File: src/rtl/uart_pkg.sv
// Shared types and helpers for the UART receive path.
package uart_pkg;

  typedef enum logic [2:0] {
    RX_IDLE,
    RX_START,
    RX_DATA,
    RX_PARITY,
    RX_STOP
  } rx_state_t;

  localparam int PAR_NONE = 0;
  localparam int PAR_EVEN = 1;
  localparam int PAR_ODD  = 2;

  // Baud divisor: the bit-period counter runs 0..result, so it is one less
  // than the number of clocks per bit.
  function automatic int baud_div(input int clk_hz, input int baud);
    return (clk_hz / baud) - 1;
  endfunction

endpackage

File: src/rtl/uart_rx_cfg_if.sv
// Receive-side consumer handshake: show-ahead word plus valid/ready and overrun.
interface uart_rx_cfg_if #(
  parameter int DATA_BITS = 8
);
  logic [DATA_BITS-1:0] rx_data;
  logic                 rx_frame_err;
  logic                 rx_parity_err;
  logic                 rx_valid;
  logic                 rx_ready;
  logic                 rx_overrun;

  modport master (
    output rx_data, rx_frame_err, rx_parity_err, rx_valid, rx_overrun,
    input  rx_ready
  );

  modport slave (
    input  rx_data, rx_frame_err, rx_parity_err, rx_valid, rx_overrun,
    output rx_ready
  );
endinterface

File: src/rtl/uart_rx_fifo.sv
// Show-ahead receive FIFO. A push while full is only accepted when a pop
// happens on the same edge; otherwise it is dropped and the caller reports it.
// The head output reads as zero while empty so nothing stale leaks out.
module uart_rx_fifo #(
  parameter int WIDTH = 10,
  parameter int DEPTH = 4
) (
  input  logic             clock,
  input  logic             reset,
  input  logic             push_i,
  input  logic [WIDTH-1:0] wdata_i,
  input  logic             pop_i,
  output logic [WIDTH-1:0] rdata_o,
  output logic             empty_o,
  output logic             full_o
);

  localparam int AW = $clog2(DEPTH);
  localparam logic [AW:0] FULL_CNT = DEPTH[AW:0];

  logic [WIDTH-1:0] mem_q [DEPTH];
  logic [AW-1:0]    wr_ptr_q, wr_ptr_d;
  logic [AW-1:0]    rd_ptr_q, rd_ptr_d;
  logic [AW:0]      count_q, count_d;
  logic             do_push, do_pop;

  assign empty_o = (count_q == '0);
  assign full_o  = (count_q == FULL_CNT);
  assign do_pop  = pop_i && !empty_o;
  assign do_push = push_i && (!full_o || do_pop);
  assign rdata_o = empty_o ? '0 : mem_q[rd_ptr_q];

  // Pointer and occupancy next-state; pointers wrap naturally at DEPTH.
  always_comb begin
    wr_ptr_d = wr_ptr_q;
    rd_ptr_d = rd_ptr_q;
    count_d  = count_q;
    if (do_push) wr_ptr_d = wr_ptr_q + AW'(1);
    if (do_pop)  rd_ptr_d = rd_ptr_q + AW'(1);
    case ({do_push, do_pop})
      2'b10:   count_d = count_q + 1'b1;
      2'b01:   count_d = count_q - 1'b1;
      default: count_d = count_q;
    endcase
  end

  // Pointer and occupancy registers.
  always_ff @(posedge clock or negedge reset) begin
    if (!reset) begin
      wr_ptr_q <= '0;
      rd_ptr_q <= '0;
      count_q  <= '0;
    end else begin
      wr_ptr_q <= wr_ptr_d;
      rd_ptr_q <= rd_ptr_d;
      count_q  <= count_d;
    end
  end

  // Storage array; contents are qualified by count, so no reset is needed.
  always_ff @(posedge clock) begin
    if (do_push) mem_q[wr_ptr_q] <= wdata_i;
  end

endmodule

File: src/rtl/uart_rx_cfg.sv
// Configurable UART receiver: synchroniser, mid-bit sampling FSM and a
// show-ahead word FIFO with overrun reporting.
//
//   state     | meaning
//   ----------+-------------------------------------------------------
//   RX_IDLE   | line idle, waiting for a 1->0 edge on rx_s
//   RX_START  | confirm start bit at mid-bit, else reject as glitch
//   RX_DATA   | shift DATA_BITS samples in LSB first
//   RX_PARITY | sample parity bit and record mismatch
//   RX_STOP   | sample STOP_BITS stop bits, push word after the last
module uart_rx_cfg
  import uart_pkg::*;
#(
  parameter int CLK_HZ     = 27000000,
  parameter int BAUD       = 9600,
  parameter int DATA_BITS  = 8,
  parameter int PARITY     = 0,
  parameter int STOP_BITS  = 1,
  parameter int FIFO_DEPTH = 4
) (
  input logic           clock,
  input logic           reset,
  input logic           RxD,
  uart_rx_cfg_if.master rx_if
);

  localparam int DIV   = baud_div(CLK_HZ, BAUD);
  localparam int HALF  = DIV / 2;
  localparam int CW    = $clog2(DIV + 1);
  localparam int WIDTH = DATA_BITS + 2;
  localparam logic [CW-1:0] DIV_C  = CW'(DIV);
  localparam logic [CW-1:0] HALF_C = CW'(HALF);

  if (DATA_BITS < 5 || DATA_BITS > 16 ||
      PARITY < PAR_NONE || PARITY > PAR_ODD ||
      STOP_BITS < 1 || STOP_BITS > 2 ||
      FIFO_DEPTH < 2 || (FIFO_DEPTH & (FIFO_DEPTH - 1)) != 0 ||
      DIV < 3) begin : g_bad_params
    $error("uart_rx_cfg: illegal parameter combination");
  end

  rx_state_t            state_q, state_d;
  logic [CW-1:0]        cnt_q, cnt_d;
  logic [4:0]           bit_cnt_q, bit_cnt_d;
  logic                 stop_cnt_q, stop_cnt_d;
  logic [DATA_BITS-1:0] shift_q, shift_d;
  logic                 par_err_q, par_err_d;
  logic                 frm_err_q, frm_err_d;
  logic                 sync1_q, rx_s_q, rx_prev_q;
  logic                 overrun_q, overrun_d;
  logic                 sample, push, pop;
  logic                 fifo_empty, fifo_full;
  logic [WIDTH-1:0]     push_word, head_word;

  assign sample = (cnt_q == HALF_C);

  // Two-flop synchroniser plus one delayed copy for falling-edge detection;
  // all reset high so a released reset never looks like a start bit.
  always_ff @(posedge clock or negedge reset) begin
    if (!reset) begin
      sync1_q   <= 1'b1;
      rx_s_q    <= 1'b1;
      rx_prev_q <= 1'b1;
    end else begin
      sync1_q   <= RxD;
      rx_s_q    <= sync1_q;
      rx_prev_q <= rx_s_q;
    end
  end

  // Next-state, sampling and push decisions.
  always_comb begin
    state_d    = state_q;
    cnt_d      = (cnt_q == DIV_C) ? '0 : cnt_q + CW'(1);
    bit_cnt_d  = bit_cnt_q;
    stop_cnt_d = stop_cnt_q;
    shift_d    = shift_q;
    par_err_d  = par_err_q;
    frm_err_d  = frm_err_q;
    push       = 1'b0;
    push_word  = {shift_q, frm_err_q | !rx_s_q, par_err_q};
    case (state_q)
      RX_IDLE: begin
        cnt_d      = '0;
        bit_cnt_d  = '0;
        stop_cnt_d = 1'b0;
        par_err_d  = 1'b0;
        frm_err_d  = 1'b0;
        if (rx_prev_q && !rx_s_q) state_d = RX_START;
      end
      RX_START: begin
        if (sample) state_d = rx_s_q ? RX_IDLE : RX_DATA;
      end
      RX_DATA: begin
        if (sample) begin
          shift_d   = {rx_s_q, shift_q[DATA_BITS-1:1]};
          bit_cnt_d = bit_cnt_q + 5'd1;
          if (bit_cnt_q == 5'(DATA_BITS - 1))
            state_d = (PARITY != PAR_NONE) ? RX_PARITY : RX_STOP;
        end
      end
      RX_PARITY: begin
        if (sample) begin
          // Even parity wants an overall XOR of 0, odd wants 1.
          par_err_d = (^shift_q) ^ rx_s_q ^ (PARITY == PAR_ODD);
          state_d   = RX_STOP;
        end
      end
      RX_STOP: begin
        if (sample) begin
          if (!rx_s_q) frm_err_d = 1'b1;
          stop_cnt_d = 1'b1;
          if (stop_cnt_q == 1'(STOP_BITS - 1)) begin
            push    = 1'b1;
            state_d = RX_IDLE;
          end
        end
      end
      default: state_d = RX_IDLE;
    endcase
  end

  // FSM, timing and datapath registers.
  always_ff @(posedge clock or negedge reset) begin
    if (!reset) begin
      state_q    <= RX_IDLE;
      cnt_q      <= '0;
      bit_cnt_q  <= '0;
      stop_cnt_q <= 1'b0;
      shift_q    <= '0;
      par_err_q  <= 1'b0;
      frm_err_q  <= 1'b0;
    end else begin
      state_q    <= state_d;
      cnt_q      <= cnt_d;
      bit_cnt_q  <= bit_cnt_d;
      stop_cnt_q <= stop_cnt_d;
      shift_q    <= shift_d;
      par_err_q  <= par_err_d;
      frm_err_q  <= frm_err_d;
    end
  end

  assign pop       = !fifo_empty && rx_if.rx_ready;
  assign overrun_d = push && fifo_full && !pop;

  // Overrun is registered into a single-cycle pulse after the dropped push.
  always_ff @(posedge clock or negedge reset) begin
    if (!reset) overrun_q <= 1'b0;
    else        overrun_q <= overrun_d;
  end

  uart_rx_fifo #(
    .WIDTH(WIDTH),
    .DEPTH(FIFO_DEPTH)
  ) u_fifo (
    .clock   (clock),
    .reset   (reset),
    .push_i  (push),
    .wdata_i (push_word),
    .pop_i   (pop),
    .rdata_o (head_word),
    .empty_o (fifo_empty),
    .full_o  (fifo_full)
  );

  assign rx_if.rx_data       = head_word[WIDTH-1:2];
  assign rx_if.rx_frame_err  = head_word[1];
  assign rx_if.rx_parity_err = head_word[0];
  assign rx_if.rx_valid      = !fifo_empty;
  assign rx_if.rx_overrun    = overrun_q;

endmodule

File: src/flat_wrapper.sv
// flat-port wrapper written by rule: the top's interface ports become plain ports
module uart_rx_cfg_flat import uart_pkg::*;
#(
  parameter int CLK_HZ     = 27000000,
  parameter int BAUD       = 9600,
  parameter int DATA_BITS  = 8,
  parameter int PARITY     = 0,
  parameter int STOP_BITS  = 1,
  parameter int FIFO_DEPTH = 4
)
  (clock, reset, RxD, rx_if_rx_data, rx_if_rx_frame_err, rx_if_rx_parity_err, rx_if_rx_valid, rx_if_rx_overrun, rx_if_rx_ready);
  uart_rx_cfg_if #(.DATA_BITS(DATA_BITS)) rx_if_i ();
  input logic clock;
  input logic reset;
  input logic RxD;
  output wire logic [$bits(rx_if_i.rx_data)-1:0] rx_if_rx_data;
  output wire logic [$bits(rx_if_i.rx_frame_err)-1:0] rx_if_rx_frame_err;
  output wire logic [$bits(rx_if_i.rx_parity_err)-1:0] rx_if_rx_parity_err;
  output wire logic [$bits(rx_if_i.rx_valid)-1:0] rx_if_rx_valid;
  output wire logic [$bits(rx_if_i.rx_overrun)-1:0] rx_if_rx_overrun;
  input wire logic [$bits(rx_if_i.rx_ready)-1:0] rx_if_rx_ready;
  assign rx_if_rx_data = rx_if_i.rx_data;
  assign rx_if_rx_frame_err = rx_if_i.rx_frame_err;
  assign rx_if_rx_parity_err = rx_if_i.rx_parity_err;
  assign rx_if_rx_valid = rx_if_i.rx_valid;
  assign rx_if_rx_overrun = rx_if_i.rx_overrun;
  assign rx_if_i.rx_ready = rx_if_rx_ready;
  uart_rx_cfg #(.CLK_HZ(CLK_HZ), .BAUD(BAUD), .DATA_BITS(DATA_BITS), .PARITY(PARITY), .STOP_BITS(STOP_BITS), .FIFO_DEPTH(FIFO_DEPTH)) u_core (.clock(clock), .reset(reset), .RxD(RxD), .rx_if(rx_if_i));
endmodule
File: config.mk
export PLATFORM = asap7
export DESIGN_NAME = uart_rx_cfg_flat
export DESIGN_NICKNAME = d
export VERILOG_FILES = /design/src/rtl/uart_pkg.sv /design/src/rtl/uart_rx_cfg_if.sv /design/src/rtl/uart_rx_fifo.sv /design/src/rtl/uart_rx_cfg.sv /design/src/flat_wrapper.sv
export SDC_FILE = /design/constraint.sdc
export NUM_CORES = 1
export LEC_CHECK = 0
export BUFFER_PORTS_ARGS = -buffer_cell BUFx2_ASAP7_75t_R
export CAP_MARGIN = 20
export CORE_MARGIN = 1
export CORE_UTILIZATION = 36
export CORNER = BC
export CTS_CLUSTER_DIAMETER = 8
export CTS_CLUSTER_SIZE = 12
export DETAILED_ROUTE_END_ITERATION = 12
export SLEW_MARGIN = 40
export SYNTH_ARGS = -nofsm -noshare
export SYNTH_HDL_FRONTEND = slang
export SYNTH_SLANG_ARGS = --single-unit
File: constraint.sdc
# times in ps, capacitances in fF
create_clock -name clock -period 398 [get_ports clock]
set_clock_uncertainty 10 [all_clocks]
set_input_delay 19.9 -clock clock [delete_from_list [all_inputs] [get_ports clock]]
set_output_delay 19.9 -clock clock [all_outputs]
set_load 10 [all_outputs]
Yosys cells after proc, flatten, opt, wreduce, memory -nomap -nowiden
Memories as Yosys holds them, arrays and structs flattened.
Cells that the tools add are included.
{"block": "totals", "reg_bits": 42, "mem_bits_rw": 40, "in_bits": 4, "out_inout_bits": 12, "n_memories": 1}
{"memory": "u_core.u_fifo.mem_q", "depth": 4, "width": 10, "rd": 1, "rd_ports_with_merged_regs": 0, "write_ports": 1, "line_no": "uart_rx_fifo.sv:21", "text": "logic [WIDTH-1:0] mem_q [DEPTH];"}
{"block": "op_classes", "addsub": 6, "eq_ne": 18, "n_mux": 27, "bitwise": 2, "reduce_logical": 24}
{"cell": "2-to-1 mux 12 bit", "n": 2}
{"cell": "2-to-1 mux 3 bit", "n": 7}
{"cell": "one-hot mux 3 bit (5 select lines)", "n": 1}
{"cell": "adder 12 x 1 -> 12 bit, second input constant", "n": 1}
{"cell": "== test 12 x 11 -> 1 bit, second input constant", "n": 1}
{"cell": "== test 12 bit, second input constant", "n": 1}
{"cell": "!= test 2 x 1 -> 1 bit, second input constant", "n": 6}
{"cell": "2-to-1 mux 10 bit", "n": 1}
{"cell": "one-hot mux 5 bit (2 select lines)", "n": 1}
{"cell": "2-to-1 mux 1 bit", "n": 9}
{"cell": "AND reduction 2 bit", "n": 4}
{"cell": "nonzero test 2 bit", "n": 4}
{"cell": "XOR reduction 8 bit", "n": 1}
{"cell": "AND reduction 7 bit", "n": 1}
{"cell": "== test 3 x 2 -> 1 bit, second input constant", "n": 2}
{"cell": "== test 3 bit, second input constant", "n": 2}
{"cell": "logical AND 1 bit", "n": 6}
{"cell": "logical NOT 3 bit", "n": 2}
{"cell": "one-hot mux 1 bit (2 select lines)", "n": 3}
{"cell": "one-hot mux 3 bit (2 select lines)", "n": 1}
{"cell": "adder 5 x 1 -> 5 bit, second input constant", "n": 1}
{"cell": "== test 5 x 3 -> 1 bit, second input constant", "n": 1}
{"cell": "2-to-1 mux 5 bit", "n": 1}
{"cell": "adder 2 x 1 -> 2 bit, second input constant", "n": 2}
{"cell": "12 further kinds", "n": 16}

Logic depth before layout (Yosys ltp)
Gate-level depths: netlist of run 1.
{"block": "logic_depth", "depth_word": 8, "depth_mapped": 9, "mapped_depth_nobuf": 6}

Hierarchy
From an unflattened synthesis of run 1, not the netlist that was laid out.
{"block": "hier_totals", "hier_cells": 440, "area_unflattened_um2": 60.959}
{"module": "uart_rx_fifo", "instances": 1, "cells_each": 261, "area_each_um2": 33.957}
{"module": "uart_rx_cfg", "instances": 1, "cells_each": 179, "area_each_um2": 27.002}

Worst setup path before layout of run 1
Ideal clock, no wire load.
{"block": "synth_timing", "kind": "reg-to-reg", "startpoint": "reg u_core.cnt_q[5]", "endpoint": "mem u_core.u_fifo.mem_q[2][1]", "setup_time_ps": 15.1, "t_arrival_ps": 241.8, "required_ps": 372.9, "slack_ps": 131.1, "path_stages_with_launch": 9, "path_buffers": 2, "cell_sequence": "DFFASRHQNx1 > OR4x1 > OR5x1 > OR5x1 > BUFx6f > OR3x2 > BUFx6f > NAND2x1 > OA21x2"}
{"block": "synth_between", "elab_chain_cells": 6}
{"item": "start, declared", "line_no": "uart_rx_cfg.sv:43", "text": "logic [CW-1:0] cnt_q, cnt_d;"}
{"item": "start signal, assigned", "line_no": "uart_rx_cfg.sv:135", "text": "cnt_q <= cnt_d;"}
{"item": "== test 12 x 11 -> 1 bit", "line_no": "uart_rx_cfg.sv:55", "text": "assign sample = (cnt_q == HALF_C);"}
{"item": "2-to-1 mux 1 bit", "line_no": "uart_rx_cfg.sv:110", "text": "if (sample) begin"}
{"item": "2-to-1 mux 1 bit", "line_no": "uart_rx_cfg.sv:82", "text": "case (state_q)"}
{"item": "logical AND 1 bit", "line_no": "uart_rx_fifo.sv:30", "text": "assign do_push = push_i && (!full_o || do_pop);"}
{"item": "2-to-1 mux 1 bit", "line_no": "uart_rx_fifo.sv:62", "text": "if (do_push) mem_q[wr_ptr_q] <= wdata_i;"}
{"item": "2-to-1 mux 1 bit (not written as such)", "line_no": "uart_rx_fifo.sv:62"}
{"item": "end, declared", "line_no": "uart_rx_fifo.sv:21"}
Every way passes these cells.

Final worst setup path of run 1
{"block": "layout_timing", "startpoint": "reg u_core.cnt_q[5]", "endpoint": "mem u_core.u_fifo.mem_q[0][0]"}
The elaborated chain is that of the path after synthesis.

==> results.ini, run 1 <==
[critical_path]
worst-endpoint-required_ps = 424
cp_max_fo = 11
worstSetupEndpointType = flop
worstSetupPathType = flop to flop
cp-start-kind = flop
worstPathArrival_ps = 314

[clock_tree]
cts_tree = done
postCtsSetupRepairBufs = 0
clock-root-buffer = BUFx4
clkTransAtPathRegs_ps = 20
cts_made_buffers = 9
clk_latency_ps = 49
cts_max_level = 3
cts_sinks = 82
cts_buffer_depth = 2

[floorplanning]
start_util_pct = 36.4
die_area_sq_um = 227
chipHeight_um = 15.1
die_width_um = 15.1
fp-row-count = 48
ioPinCount = 16
core-area_sq_um = 169

[grt]
grt-ovfl-total = 0
grt_pass1_vias = 3431
grt_max_degree = 42
grt_pass1_wl_mm = 1.63
grt.total_usage_pct = 5.59

[logic_synthesis]
synth_cells = 429
ys_seq_area_share_pct = 45.0
synth-warning-count = 1
netlist_area_sq_um = 61.3
synthFlopType = DFFASRHQNx1
ys_types = 35
async_reset_ff_share_pct = 51.2
synth.ff_latch_count = 82
synth_top_area_share_pct = 26.0
yosys.area.top_type = DFFASRHQNx1
synth_area_per_cell_sq_um = 0.143
synthTopCellsByArea = DFFASRHQNx1, DFFHQNx1, AOI21x1
synth_common_cells = DFFASRHQNx1, INVx1, NAND2x1, DFFHQNx1, AOI21x1

[pwr]
p_leak_nw = 38.4
peakVddDrop_uv = 2630
power_density_nw_per_um2 = 14300

[detailed_routing]
first_iter_violations = 77
m2Wirelength_um = 414
drt_pass1_iterations = 3
wl_m3_um = 497
routed_wl_um = 988
dr_total_vias = 3735
wire_per_inst_um = 1.72
drcViolationCount = 0
wl_m4_um = 56
drtAntennaViolNets = 0
viasPerCell = 6.51

[layout]
fin_nets = 477
n_fill_cell = 808
multi_input_area_sq_um = 28.6
n_antenna_cell = 0
final_core_util_pct = 39.6
drive_gt1_share_pct = 33.7
area_delta_synth_final_pct = 8.94
seq_area_sq_um = 27.6

[placement]
port_buffers = 15
gp_congestion = 0.513
place_hpwl_um = 663

[timing]
worst_pin_slew_ps = 107
period_needed_ps = 288
fmaxAchievable_mhz = 3470
setup_tns_ps = 0
hold_viol_final = 0
grt_setup_unrepaired = false
post-route-period-util_pct = 72.4
relSlewSlack_pct = 66.7
setup_violations = 0
drv_slew = 0

[run]
drv_cap = 0

[status]
status = completed

[worst_hold_path]
hp-class = input pin to flop

## logic make-up after synthesis
logic type / Yosys count / share of synthesized area, %
simple gates: 141 / 21.6
compound gates: 111 / 20.0
flops: 82 / 45.0
buf+inv: 75 / 8.32
xor+xnor: 19 / 4.97
other cells: 1 / 0.0713
## final cells by class
class	instances	share of cell area (%)
well taps	96	4.19
inverters	42	2.75
flip-flops and latches	82	41.3
clock buffers	14	3.25
tie cells	42	2.75
multi-input cells	271	42.8
clock inverters	2	0.218
repair buffers	25	2.75
## metal layers
layer	part of all wire [%]	GRT usage [%]
M2	42	12.6
M3	50	11.1
M4	5.7	2.07
M5	1.9	1.56
M6	0	0
M7	0	0
## sequential cells by signal (all words and copies together), names as in the netlist
name and count:
u_core.u_fifo.wr_ptr_q 2, u_core.frm_err_q 1, u_core.state_q 3, u_core.cnt_q 12
u_core.u_fifo.count_q 3, u_core.rx_if.rx_overrun 1, u_core.u_fifo.rd_ptr_q 2, u_core.shift_q 8
u_core.stop_cnt_q 1, u_core.sync1_q 1, u_core.rx_prev_q 1, u_core.bit_cnt_q 5
u_core.u_fifo.mem_q 40, u_core.par_err_q 1, u_core.rx_s_q 1
## where the power goes
group / internal [mW] / total (mW) / switching, mW
combinational: 0.158 / 0.371 / 0.214
sequential: 0.293 / 0.329 / 0.0361
clock: 0.146 / 0.258 / 0.111
## placed cells by master, fill, tap and decap left out, types with 3 or more instances in the layout
cell type / netlist / layout
INVx1: 42 / 42
NAND2x1: 42 / 42
DFFASRHQNx1: 42 / 42
TIEHIx1: 1 / 42
DFFHQNx1: 40 / 40
AOI21x1: 38 / 38
AND2x2: 35 / 35
OA21x2: 32 / 32
BUFx2: 16 / 26
AND3x1: 20 / 20
OA211x2: 20 / 20
XNOR2x2: 17 / 17
OAI21x1: 10 / 10
AO21x1: 9 / 9
BUFx4: 0 / 9
OR4x1: 8 / 8
NOR2x1: 8 / 8
OR3x1: 5 / 5
AND4x1: 4 / 4
OR5x1: 3 / 3
OR2x2: 3 / 3
OR3x2: 3 / 3
OR3x4: 3 / 3
## final timing paths
| kind | start | endpoint | slack (ps) | cells after the start |
|---|---|---|---|---|
| max in group asynchronous | reset | u_core.u_fifo.count_q[1] | 307 | 5 |
| max reg2reg | u_core.cnt_q[5] | u_core.u_fifo.mem_q[0][0] | 110 | 6 |
| max | u_core.cnt_q[5] | u_core.u_fifo.mem_q[0][0] | 110 | 6 |
| min in group asynchronous | reset | u_core.cnt_q[7] | 7 | 4 |
| min | rx_if_rx_ready | u_core.u_fifo.rd_ptr_q[1] | 5 | 4 |
| min reg2reg | u_core.sync1_q | u_core.rx_s_q | 21 | 1 |
## worst max-delay path: stages, from the launching register on
cell and delay (ps):
DFFASRHQNx1 51, OR4x1 34, OR5x1 47, OR5x1 55, OR3x2 43, AND2x2 22
AOI21x1 8
## metrics by stage
stage | power [mW] | setup slack, ps | cell area, sq um | cells | hold WS, ps
finish | 0.959 | 110 | 66.8 | 574 | 5.35
global route | 0.987 | 103 | 66.8 | 574 | 2.49
CTS | 0.968 | 112 | 66.8 | 574 | 3.66
detailed placement | 0.713 | 117 | 63.8 | 549 | 11.1
global placement | 0.711 | 119 | 63.8 | 549 | 11.1
floorplan | 0.662 | 131 | 63.1 | 470 | -15.9
## timing repair
action,CTS,global route
gates resized for setup,0,0
hold buffers,9,0
endpoints found under the setup margin,0,0
endpoints found under the hold margin,42,0
Power figures use the tool's default switching activity.
==> inputs of run 2 (changes only) <==
==> constraint.sdc (replaced) <==
# times in ps, capacitances in fF
create_clock -name clock -period 260 [get_ports clock]
set_clock_uncertainty 10 [all_clocks]
set_input_delay 13 -clock clock [delete_from_list [all_inputs] [get_ports clock]]
set_output_delay 13 -clock clock [all_outputs]
set_load 10 [all_outputs]
==> results.ini, run 2 (synthesis gave the netlist of run 1 again) <==
[layout]
n_antenna_cell = 0  ; unchanged
drive_gt1_share_pct = 38.5  ; was 33.7%
largest_register_ffs = 40  ; unchanged
reg.largest.list = u_core.u_fifo.mem_q (40), u_core.cnt_q (12), u_core.shift_q (8)  ; unchanged
fin_nets = 513  ; was 477
mostFrequentLayoutCells = INVx1, NAND2x1, DFFASRHQNx1, TIEHIx1, DFFHQNx1  ; unchanged
area_delta_synth_final_pct = 14.2  ; was 8.94%
top_register = u_core.u_fifo.mem_q  ; unchanged
n_fill_cell = 847  ; was 808
final_area_sq_um = 70.1  ; was 66.8 sq um

[critical_path]
cp.depth = 7  ; was 6
critPathMaxStageDelay_ps = 48  ; was 55 ps
r2r-start = u_core.cnt_q[6]  ; was u_core.cnt_q[5]
crit_slowest_cell = OR5x2  ; was OR5x1
cp_max_fo = 19  ; was 11
worst-endpoint-required_ps = 290  ; was 424 ps
worstSetupEndpointType = flop  ; unchanged
r2r-end = u_core.u_fifo.mem_q[3][3]  ; was u_core.u_fifo.mem_q[0][0]
r2r_setup_slack_ps = 4  ; was 110 ps
worstSetupPathType = flop to flop  ; unchanged
endpoint = u_core.u_fifo.mem_q[3][3]  ; was u_core.u_fifo.mem_q[0][0]
worstPathArrival_ps = 287  ; was 314 ps
path_cells = OR4x1, OR5x1, OR5x2, BUFx3, NOR3x2, BUFx12f, OA21x2  ; was OR4x1, OR5x1, OR5x1, OR3x2, AND2x2, AOI21x1
startpoint = u_core.cnt_q[6]  ; was u_core.cnt_q[5]
cp-start-kind = flop  ; unchanged
r2r_cells = 7  ; was 6
cp_num_buf_inv = 2  ; was 0
crit_family = simple AND/OR/NAND/NOR gates  ; unchanged

[timing]
setup_tns_ps = 0  ; unchanged
drv_slew = 0  ; unchanged
worst_pin_slew_ps = 130  ; was 107 ps
hold_viol_final = 0  ; unchanged
period_needed_ps = 256  ; was 288 ps
relSlewSlack_pct = 59.3  ; was 66.7%
setup_violations = 0  ; unchanged
fmaxAchievable_mhz = 3900  ; was 3470 MHz
post-route-period-util_pct = 98.5  ; was 72.4%

[floorplanning]
die_area_sq_um = 227  ; unchanged
start_util_pct = 36.4  ; unchanged
die_width_um = 15.1  ; unchanged
ioPinCount = 16  ; unchanged
core-area_sq_um = 169  ; unchanged
chipHeight_um = 15.1  ; unchanged
fp-row-count = 48  ; unchanged

[status]
status = completed  ; unchanged

[grt]
grt_pass1_wl_mm = 1.67  ; was 1.63 mm
grt-ovfl-total = 0  ; unchanged
grt.total_usage_pct = 5.75  ; was 5.59%
grtUsagem3_pct = 11.4  ; was 11.1%
grt_max_degree = 42  ; unchanged
grt_pass1_vias = 3565  ; was 3431
grtUsagem4_pct = 1.58  ; was 2.07%
grt.busiest_layer = M2  ; unchanged
use_m2_pct = 13.1  ; was 12.6%

[placement]
place_hpwl_um = 711  ; was 663 um
place_area_sq_um = 66.5  ; was 63.8 sq um
gp_congestion = 0.508  ; was 0.513
port_buffers = 15  ; unchanged

[detailed_routing]
drcViolationCount = 0  ; unchanged
viasPerCell = 6.27  ; was 6.51
routed_wl_mm = 1.01  ; was 988 um
drt_pass1_iterations = 2  ; was 3
dr_total_vias = 3824  ; was 3735
wire_per_inst_um = 1.66  ; was 1.72 um
drtAntennaViolNets = 0  ; unchanged
first_iter_violations = 42  ; was 77

[pwr]
seq_power_share_pct = 32.4  ; was 34.4%
p_leak_nw = 43.1  ; was 38.4 nW
p_clk_share_pct = 26.1  ; was 26.9%
comb_power_share_pct = 41.6  ; was 38.7%
peakVddDrop_uv = 4610  ; was 2630 uV
p_int_mw = 0.917  ; was 0.597 mW
swShare_pct = 38.5  ; was 37.7%
power_density_nw_per_um2 = 21300  ; was 14300 nW/um^2
p_switching_mw = 0.574  ; was 0.361 mW
total_power_mw = 1.49  ; was 0.959 mW

[clock_tree]
clkTransAtPathRegs_ps = 21  ; was 20 ps
cts_sinks = 82  ; unchanged
cts_max_level = 3  ; unchanged
cts_made_buffers = 9  ; unchanged
cts_buffer_depth = 2  ; unchanged
clock-root-buffer = BUFx4  ; unchanged
cts_tree = done  ; unchanged
clk_latency_ps = 49  ; about the same

[worst_hold_path]
hold_start = rx_if_rx_ready  ; unchanged
hp-class = input pin to flop  ; unchanged

[run]
drv_cap = 0  ; unchanged

-- run 2: cell types whose count changed in the layout (fill, tap and decap cells not counted), moves of 2 or more --
cell and delta:
BUFx3 +30, BUFx4f +2, BUFx2 +2, INVx4 +2
-- run 2: layout make-up --
| cell class | instances | area (sq um) | share of cell area, % |
|---|---|---|---|
| Multi-Input combinational cell | 271 | 28.6 | 40.8 |
| Sequential cell | 82 | 27.6 | 39.4 |
| Timing Repair Buffer | 61 | 5.13 | 7.33 |
| Tap cell | 96 | 2.80 | 4.00 |
| Clock buffer | 12 | 1.91 | 2.73 |
| Inverter | 42 | 1.84 | 2.62 |
| Tie cell | 42 | 1.84 | 2.62 |
| Clock inverter | 4 | 0.350 | 0.499 |
-- run 2: power by group through the flow --
stage / combinational, mW / sequential, mW / clock (mW)
floorplan: 0.512 / 0.502 / 0
global placement: 0.617 / 0.498 / 0
detailed placement: 0.620 / 0.498 / 0
CTS: 0.625 / 0.483 / 0.393
global route: 0.644 / 0.486 / 0.405
finish: 0.620 / 0.483 / 0.389
-- run 2: metal layers --
| layer | vias to the layer above | wire, um |
|---|---|---|
| M7 | - | 0 |
| M6 | 0 | 0 |
| M5 | 0 | 23 |
| M4 | 22 | 54 |
| M3 | 113 | 493 |
| M2 | 2155 | 442 |
| M1 | 1534 | - |
-- run 2: repair_timing --
action,4_1_cts,5_1_grt
setup endpoints to repair,4,30
hold endpoints to repair,43,0
setup buffers,0,2
resized for setup,1,3
hold buffers,13,0
-- run 2: worst min-delay path by stage --
stage,end,depth (start not counted)
after floorplan,u_core.rx_prev_q,0
after global placement,u_core.sync1_q,1
after detailed placement,u_core.sync1_q,1
after CTS,u_core.u_fifo.count_q[1],5
after global routing,u_core.u_fifo.count_q[1],5
final,u_core.u_fifo.count_q[1],5
-- run 2: worst register-to-register path, stage delays in order (launching register included) --
cell and delay, ps:
DFFASRHQNx1 45, OR4x1 32, OR5x1 34, OR5x2 48
BUFx3 21, NOR3x2 12, BUFx12f 18, OA21x2 28
-- run 2: stage by stage --
stage / setup slack (ps) / hold slack (ps) / util (%) / instances
after floorplan: -0.692 / -22.8 / - / 470
after global placement: 1.95 / 4.33 / 39.4 / 579
after detailed placement: 0.493 / 4.25 / 39.4 / 579
after CTS: 2.81 / 2.85 / 41.3 / 608
after global routing: -0.413 / 1.22 / 41.5 / 610
final: 3.80 / 4.21 / 41.5 / 610
==> inputs of run 3 (changes only) <==
--- a/config.mk
+++ b/config.mk
@@ -8,11 +8,12 @@
 export BUFFER_PORTS_ARGS = -buffer_cell BUFx2_ASAP7_75t_R
 export CAP_MARGIN = 20
 export CORE_MARGIN = 1
-export CORE_UTILIZATION = 36
+export CORE_UTILIZATION = 60
 export CORNER = BC
 export CTS_CLUSTER_DIAMETER = 8
 export CTS_CLUSTER_SIZE = 12
 export DETAILED_ROUTE_END_ITERATION = 12
+export PLACE_DENSITY = 0.8
 export SLEW_MARGIN = 40
 export SYNTH_ARGS = -nofsm -noshare
 export SYNTH_HDL_FRONTEND = slang
==> constraint.sdc (replaced) <==
# times in ps, capacitances in fF
create_clock -name clock -period 310 [get_ports clock]
set_clock_uncertainty 10 [all_clocks]
set_input_delay 15.5 -clock clock [delete_from_list [all_inputs] [get_ports clock]]
set_output_delay 15.5 -clock clock [all_outputs]
set_load 10 [all_outputs]
==> results.ini, run 3 (synthesis gave the netlist of run 1 again) <==
[status]
status = completed  ; unchanged

[detailed_routing]
wire_per_inst_um = 1.67  ; was 1.66 um
drt_pass1_iterations = 4  ; was 2
routed_wl_um = 933  ; was 1.01 mm
m2Wirelength_um = 349  ; was 442 um
drtAntennaViolNets = 0  ; unchanged
wl_m3_um = 494  ; was 493 um
dr_total_vias = 3730  ; was 3824
drcViolationCount = 0  ; unchanged
first_iter_violations = 71  ; was 42
wl_m4_um = 67  ; was 54 um
viasPerCell = 6.68  ; was 6.27

[layout]
n_antenna_cell = 0  ; unchanged
fin_nets = 483  ; was 513
mostFrequentLayoutCells = INVx1, NAND2x1, DFFASRHQNx1, TIEHIx1, DFFHQNx1  ; unchanged
largest_register_ffs = 40  ; unchanged
area_delta_synth_final_pct = 8.44  ; was 14.2%
drive_gt1_share_pct = 34.5  ; was 38.5%
reg.largest.list = u_core.u_fifo.mem_q (40), u_core.cnt_q (12), u_core.shift_q (8)  ; unchanged
stdcell_count = 558  ; was 610
top_register = u_core.u_fifo.mem_q  ; unchanged
final_core_util_pct = 66.3  ; was 41.5%

[timing]
hold_viol_final = 0  ; unchanged
post-route-period-util_pct = 93.7  ; was 98.5%
setup_tns_ps = 0  ; unchanged
fmaxAchievable_mhz = 3440  ; was 3900 MHz
grt_setup_unrepaired = false
drv_slew = 0  ; unchanged
relSlewSlack_pct = 61.6  ; was 59.3%
worst_pin_slew_ps = 123  ; was 130 ps
setup_violations = 0  ; unchanged
period_needed_ps = 291  ; was 256 ps

[placement]
place_inst = 529  ; was 579
gp_congestion = 0.559  ; was 0.508
port_buffers = 15  ; unchanged
place_hpwl_um = 647  ; was 711 um

[critical_path]
worstSetupEndpointType = flop  ; unchanged
worstPathArrival_ps = 317  ; was 287 ps
cp_max_fo = 11  ; was 19
cpMostUsedCell = OR5x1
crit_slowest_cell = OR5x1  ; was OR5x2
r2r_cells = 6  ; was 7
path_cells = OR4x1, OR5x1, OR5x1, OR3x2, AND2x2, AOI21x1  ; was OR4x1, OR5x1, OR5x2, BUFx3, NOR3x2, BUFx12f, OA21x2
cp-start-kind = flop  ; unchanged
worstSetupPathType = flop to flop  ; unchanged
worst-endpoint-required_ps = 336  ; was 290 ps
critPathMaxStageDelay_ps = 55  ; was 48 ps

[pwr]
peakVddDrop_uv = 8520  ; was 4610 uV
p_leak_nw = 38.7  ; was 43.1 nW
power_density_nw_per_um2 = 18300  ; was 21300 nW/um^2

[floorplanning]
die_width_um = 12.1  ; was 15.1 um
start_util_pct = 61.1  ; was 36.4%
fp-row-count = 37  ; was 48
ioPinCount = 16  ; unchanged
chipHeight_um = 12.1  ; was 15.1 um
core-area_sq_um = 100  ; was 169 sq um
die_area_sq_um = 147  ; was 227 sq um

[clock_tree]
clkTransAtPathRegs_ps = 33  ; was 21 ps
cts_tree = done  ; unchanged
postCtsSetupRepairBufs = 0  ; unchanged
cts_made_buffers = 9  ; unchanged
cts_buffer_depth = 2  ; unchanged
cts_sinks = 82  ; unchanged
clk_latency_ps = 49  ; about the same
cts_max_level = 3  ; unchanged
post_cts_resized = 0  ; was 1
clock-root-buffer = BUFx2  ; was BUFx4
hold_buffers = 13  ; unchanged

[worst_hold_path]
hp-class = input pin to flop  ; unchanged
holdPathStages = 5  ; unchanged

[grt]
grt.total_usage_pct = 8.06  ; was 5.75%
grt_pass1_wl_mm = 1.56  ; was 1.67 mm
grt_pass1_vias = 3430  ; was 3565
grt_max_degree = 42  ; unchanged
grt-ovfl-total = 0  ; unchanged

[run]
drv_cap = 0  ; unchanged

## run 3: where the power goes
group	switching, mW	internal (mW)	total [mW]
clock network	0.158	0.159	0.316
registers	0.0467	0.376	0.423
logic	0.274	0.203	0.477
total	0.478	0.739	1.22
## run 3: metal layers
layer / up-vias / share of wire, % / global-route usage, %
M4: 25 / 7.2 / 1.54
M7: - / 0 / 0
M1: 1474 / - / -
M6: 0 / 0 / 0
M2: 2055 / 37 / 18.6
M3: 176 / 53 / 16.7
M5: 0 / 2.3 / 2.52
## run 3: path summary, 6_finish.rpt
| path | endpoint | start | slack [ps] |
|---|---|---|---|
| max | u_core.u_fifo.mem_q[1][6] | u_core.cnt_q[5] | 19 |
| min | u_core.u_fifo.count_q[1] | rx_if_rx_ready | 5 |
| max reg2reg | u_core.u_fifo.mem_q[1][6] | u_core.cnt_q[5] | 19 |
| min reg2reg | u_core.rx_s_q | u_core.sync1_q | 22 |
| max in group asynchronous | u_core.shift_q[0] | reset | 227 |
| min in group asynchronous | u_core.sync1_q | reset | 6 |
## run 3: layout make-up
| cell class | count | area, sq um |
|---|---|---|
| Timing Repair Buffer | 31 | 2.30 |
| Clock inverter | 4 | 0.423 |
| Tap cell | 74 | 2.16 |
| Inverter | 42 | 1.84 |
| Sequential cell | 82 | 27.6 |
| Fill cell | 507 | 33.8 |
| Tie cell | 42 | 1.84 |
| Clock buffer | 12 | 1.76 |
| Multi-Input combinational cell | 271 | 28.6 |
## run 3: per-stage QoR
stage	area (sq um)	hold slack, ps	total power, mW	worst slack, ps
floorplan	63.1	-20.3	0.850	43.1
CTS	66.5	3.62	1.22	22.1
finish	66.5	5.37	1.22	19.4
global route	66.5	3.89	1.25	12.8
detailed placement	63.4	6.64	0.911	29.6
global placement	63.4	6.57	0.906	32.7
## run 3: critical path: cells and delay by family (launching register included)
family           cells  cell delay [ps]
AO/OA/AOI/OAI        1                8
flip-flops           1               54
AND/OR/NAND/NOR      5              199
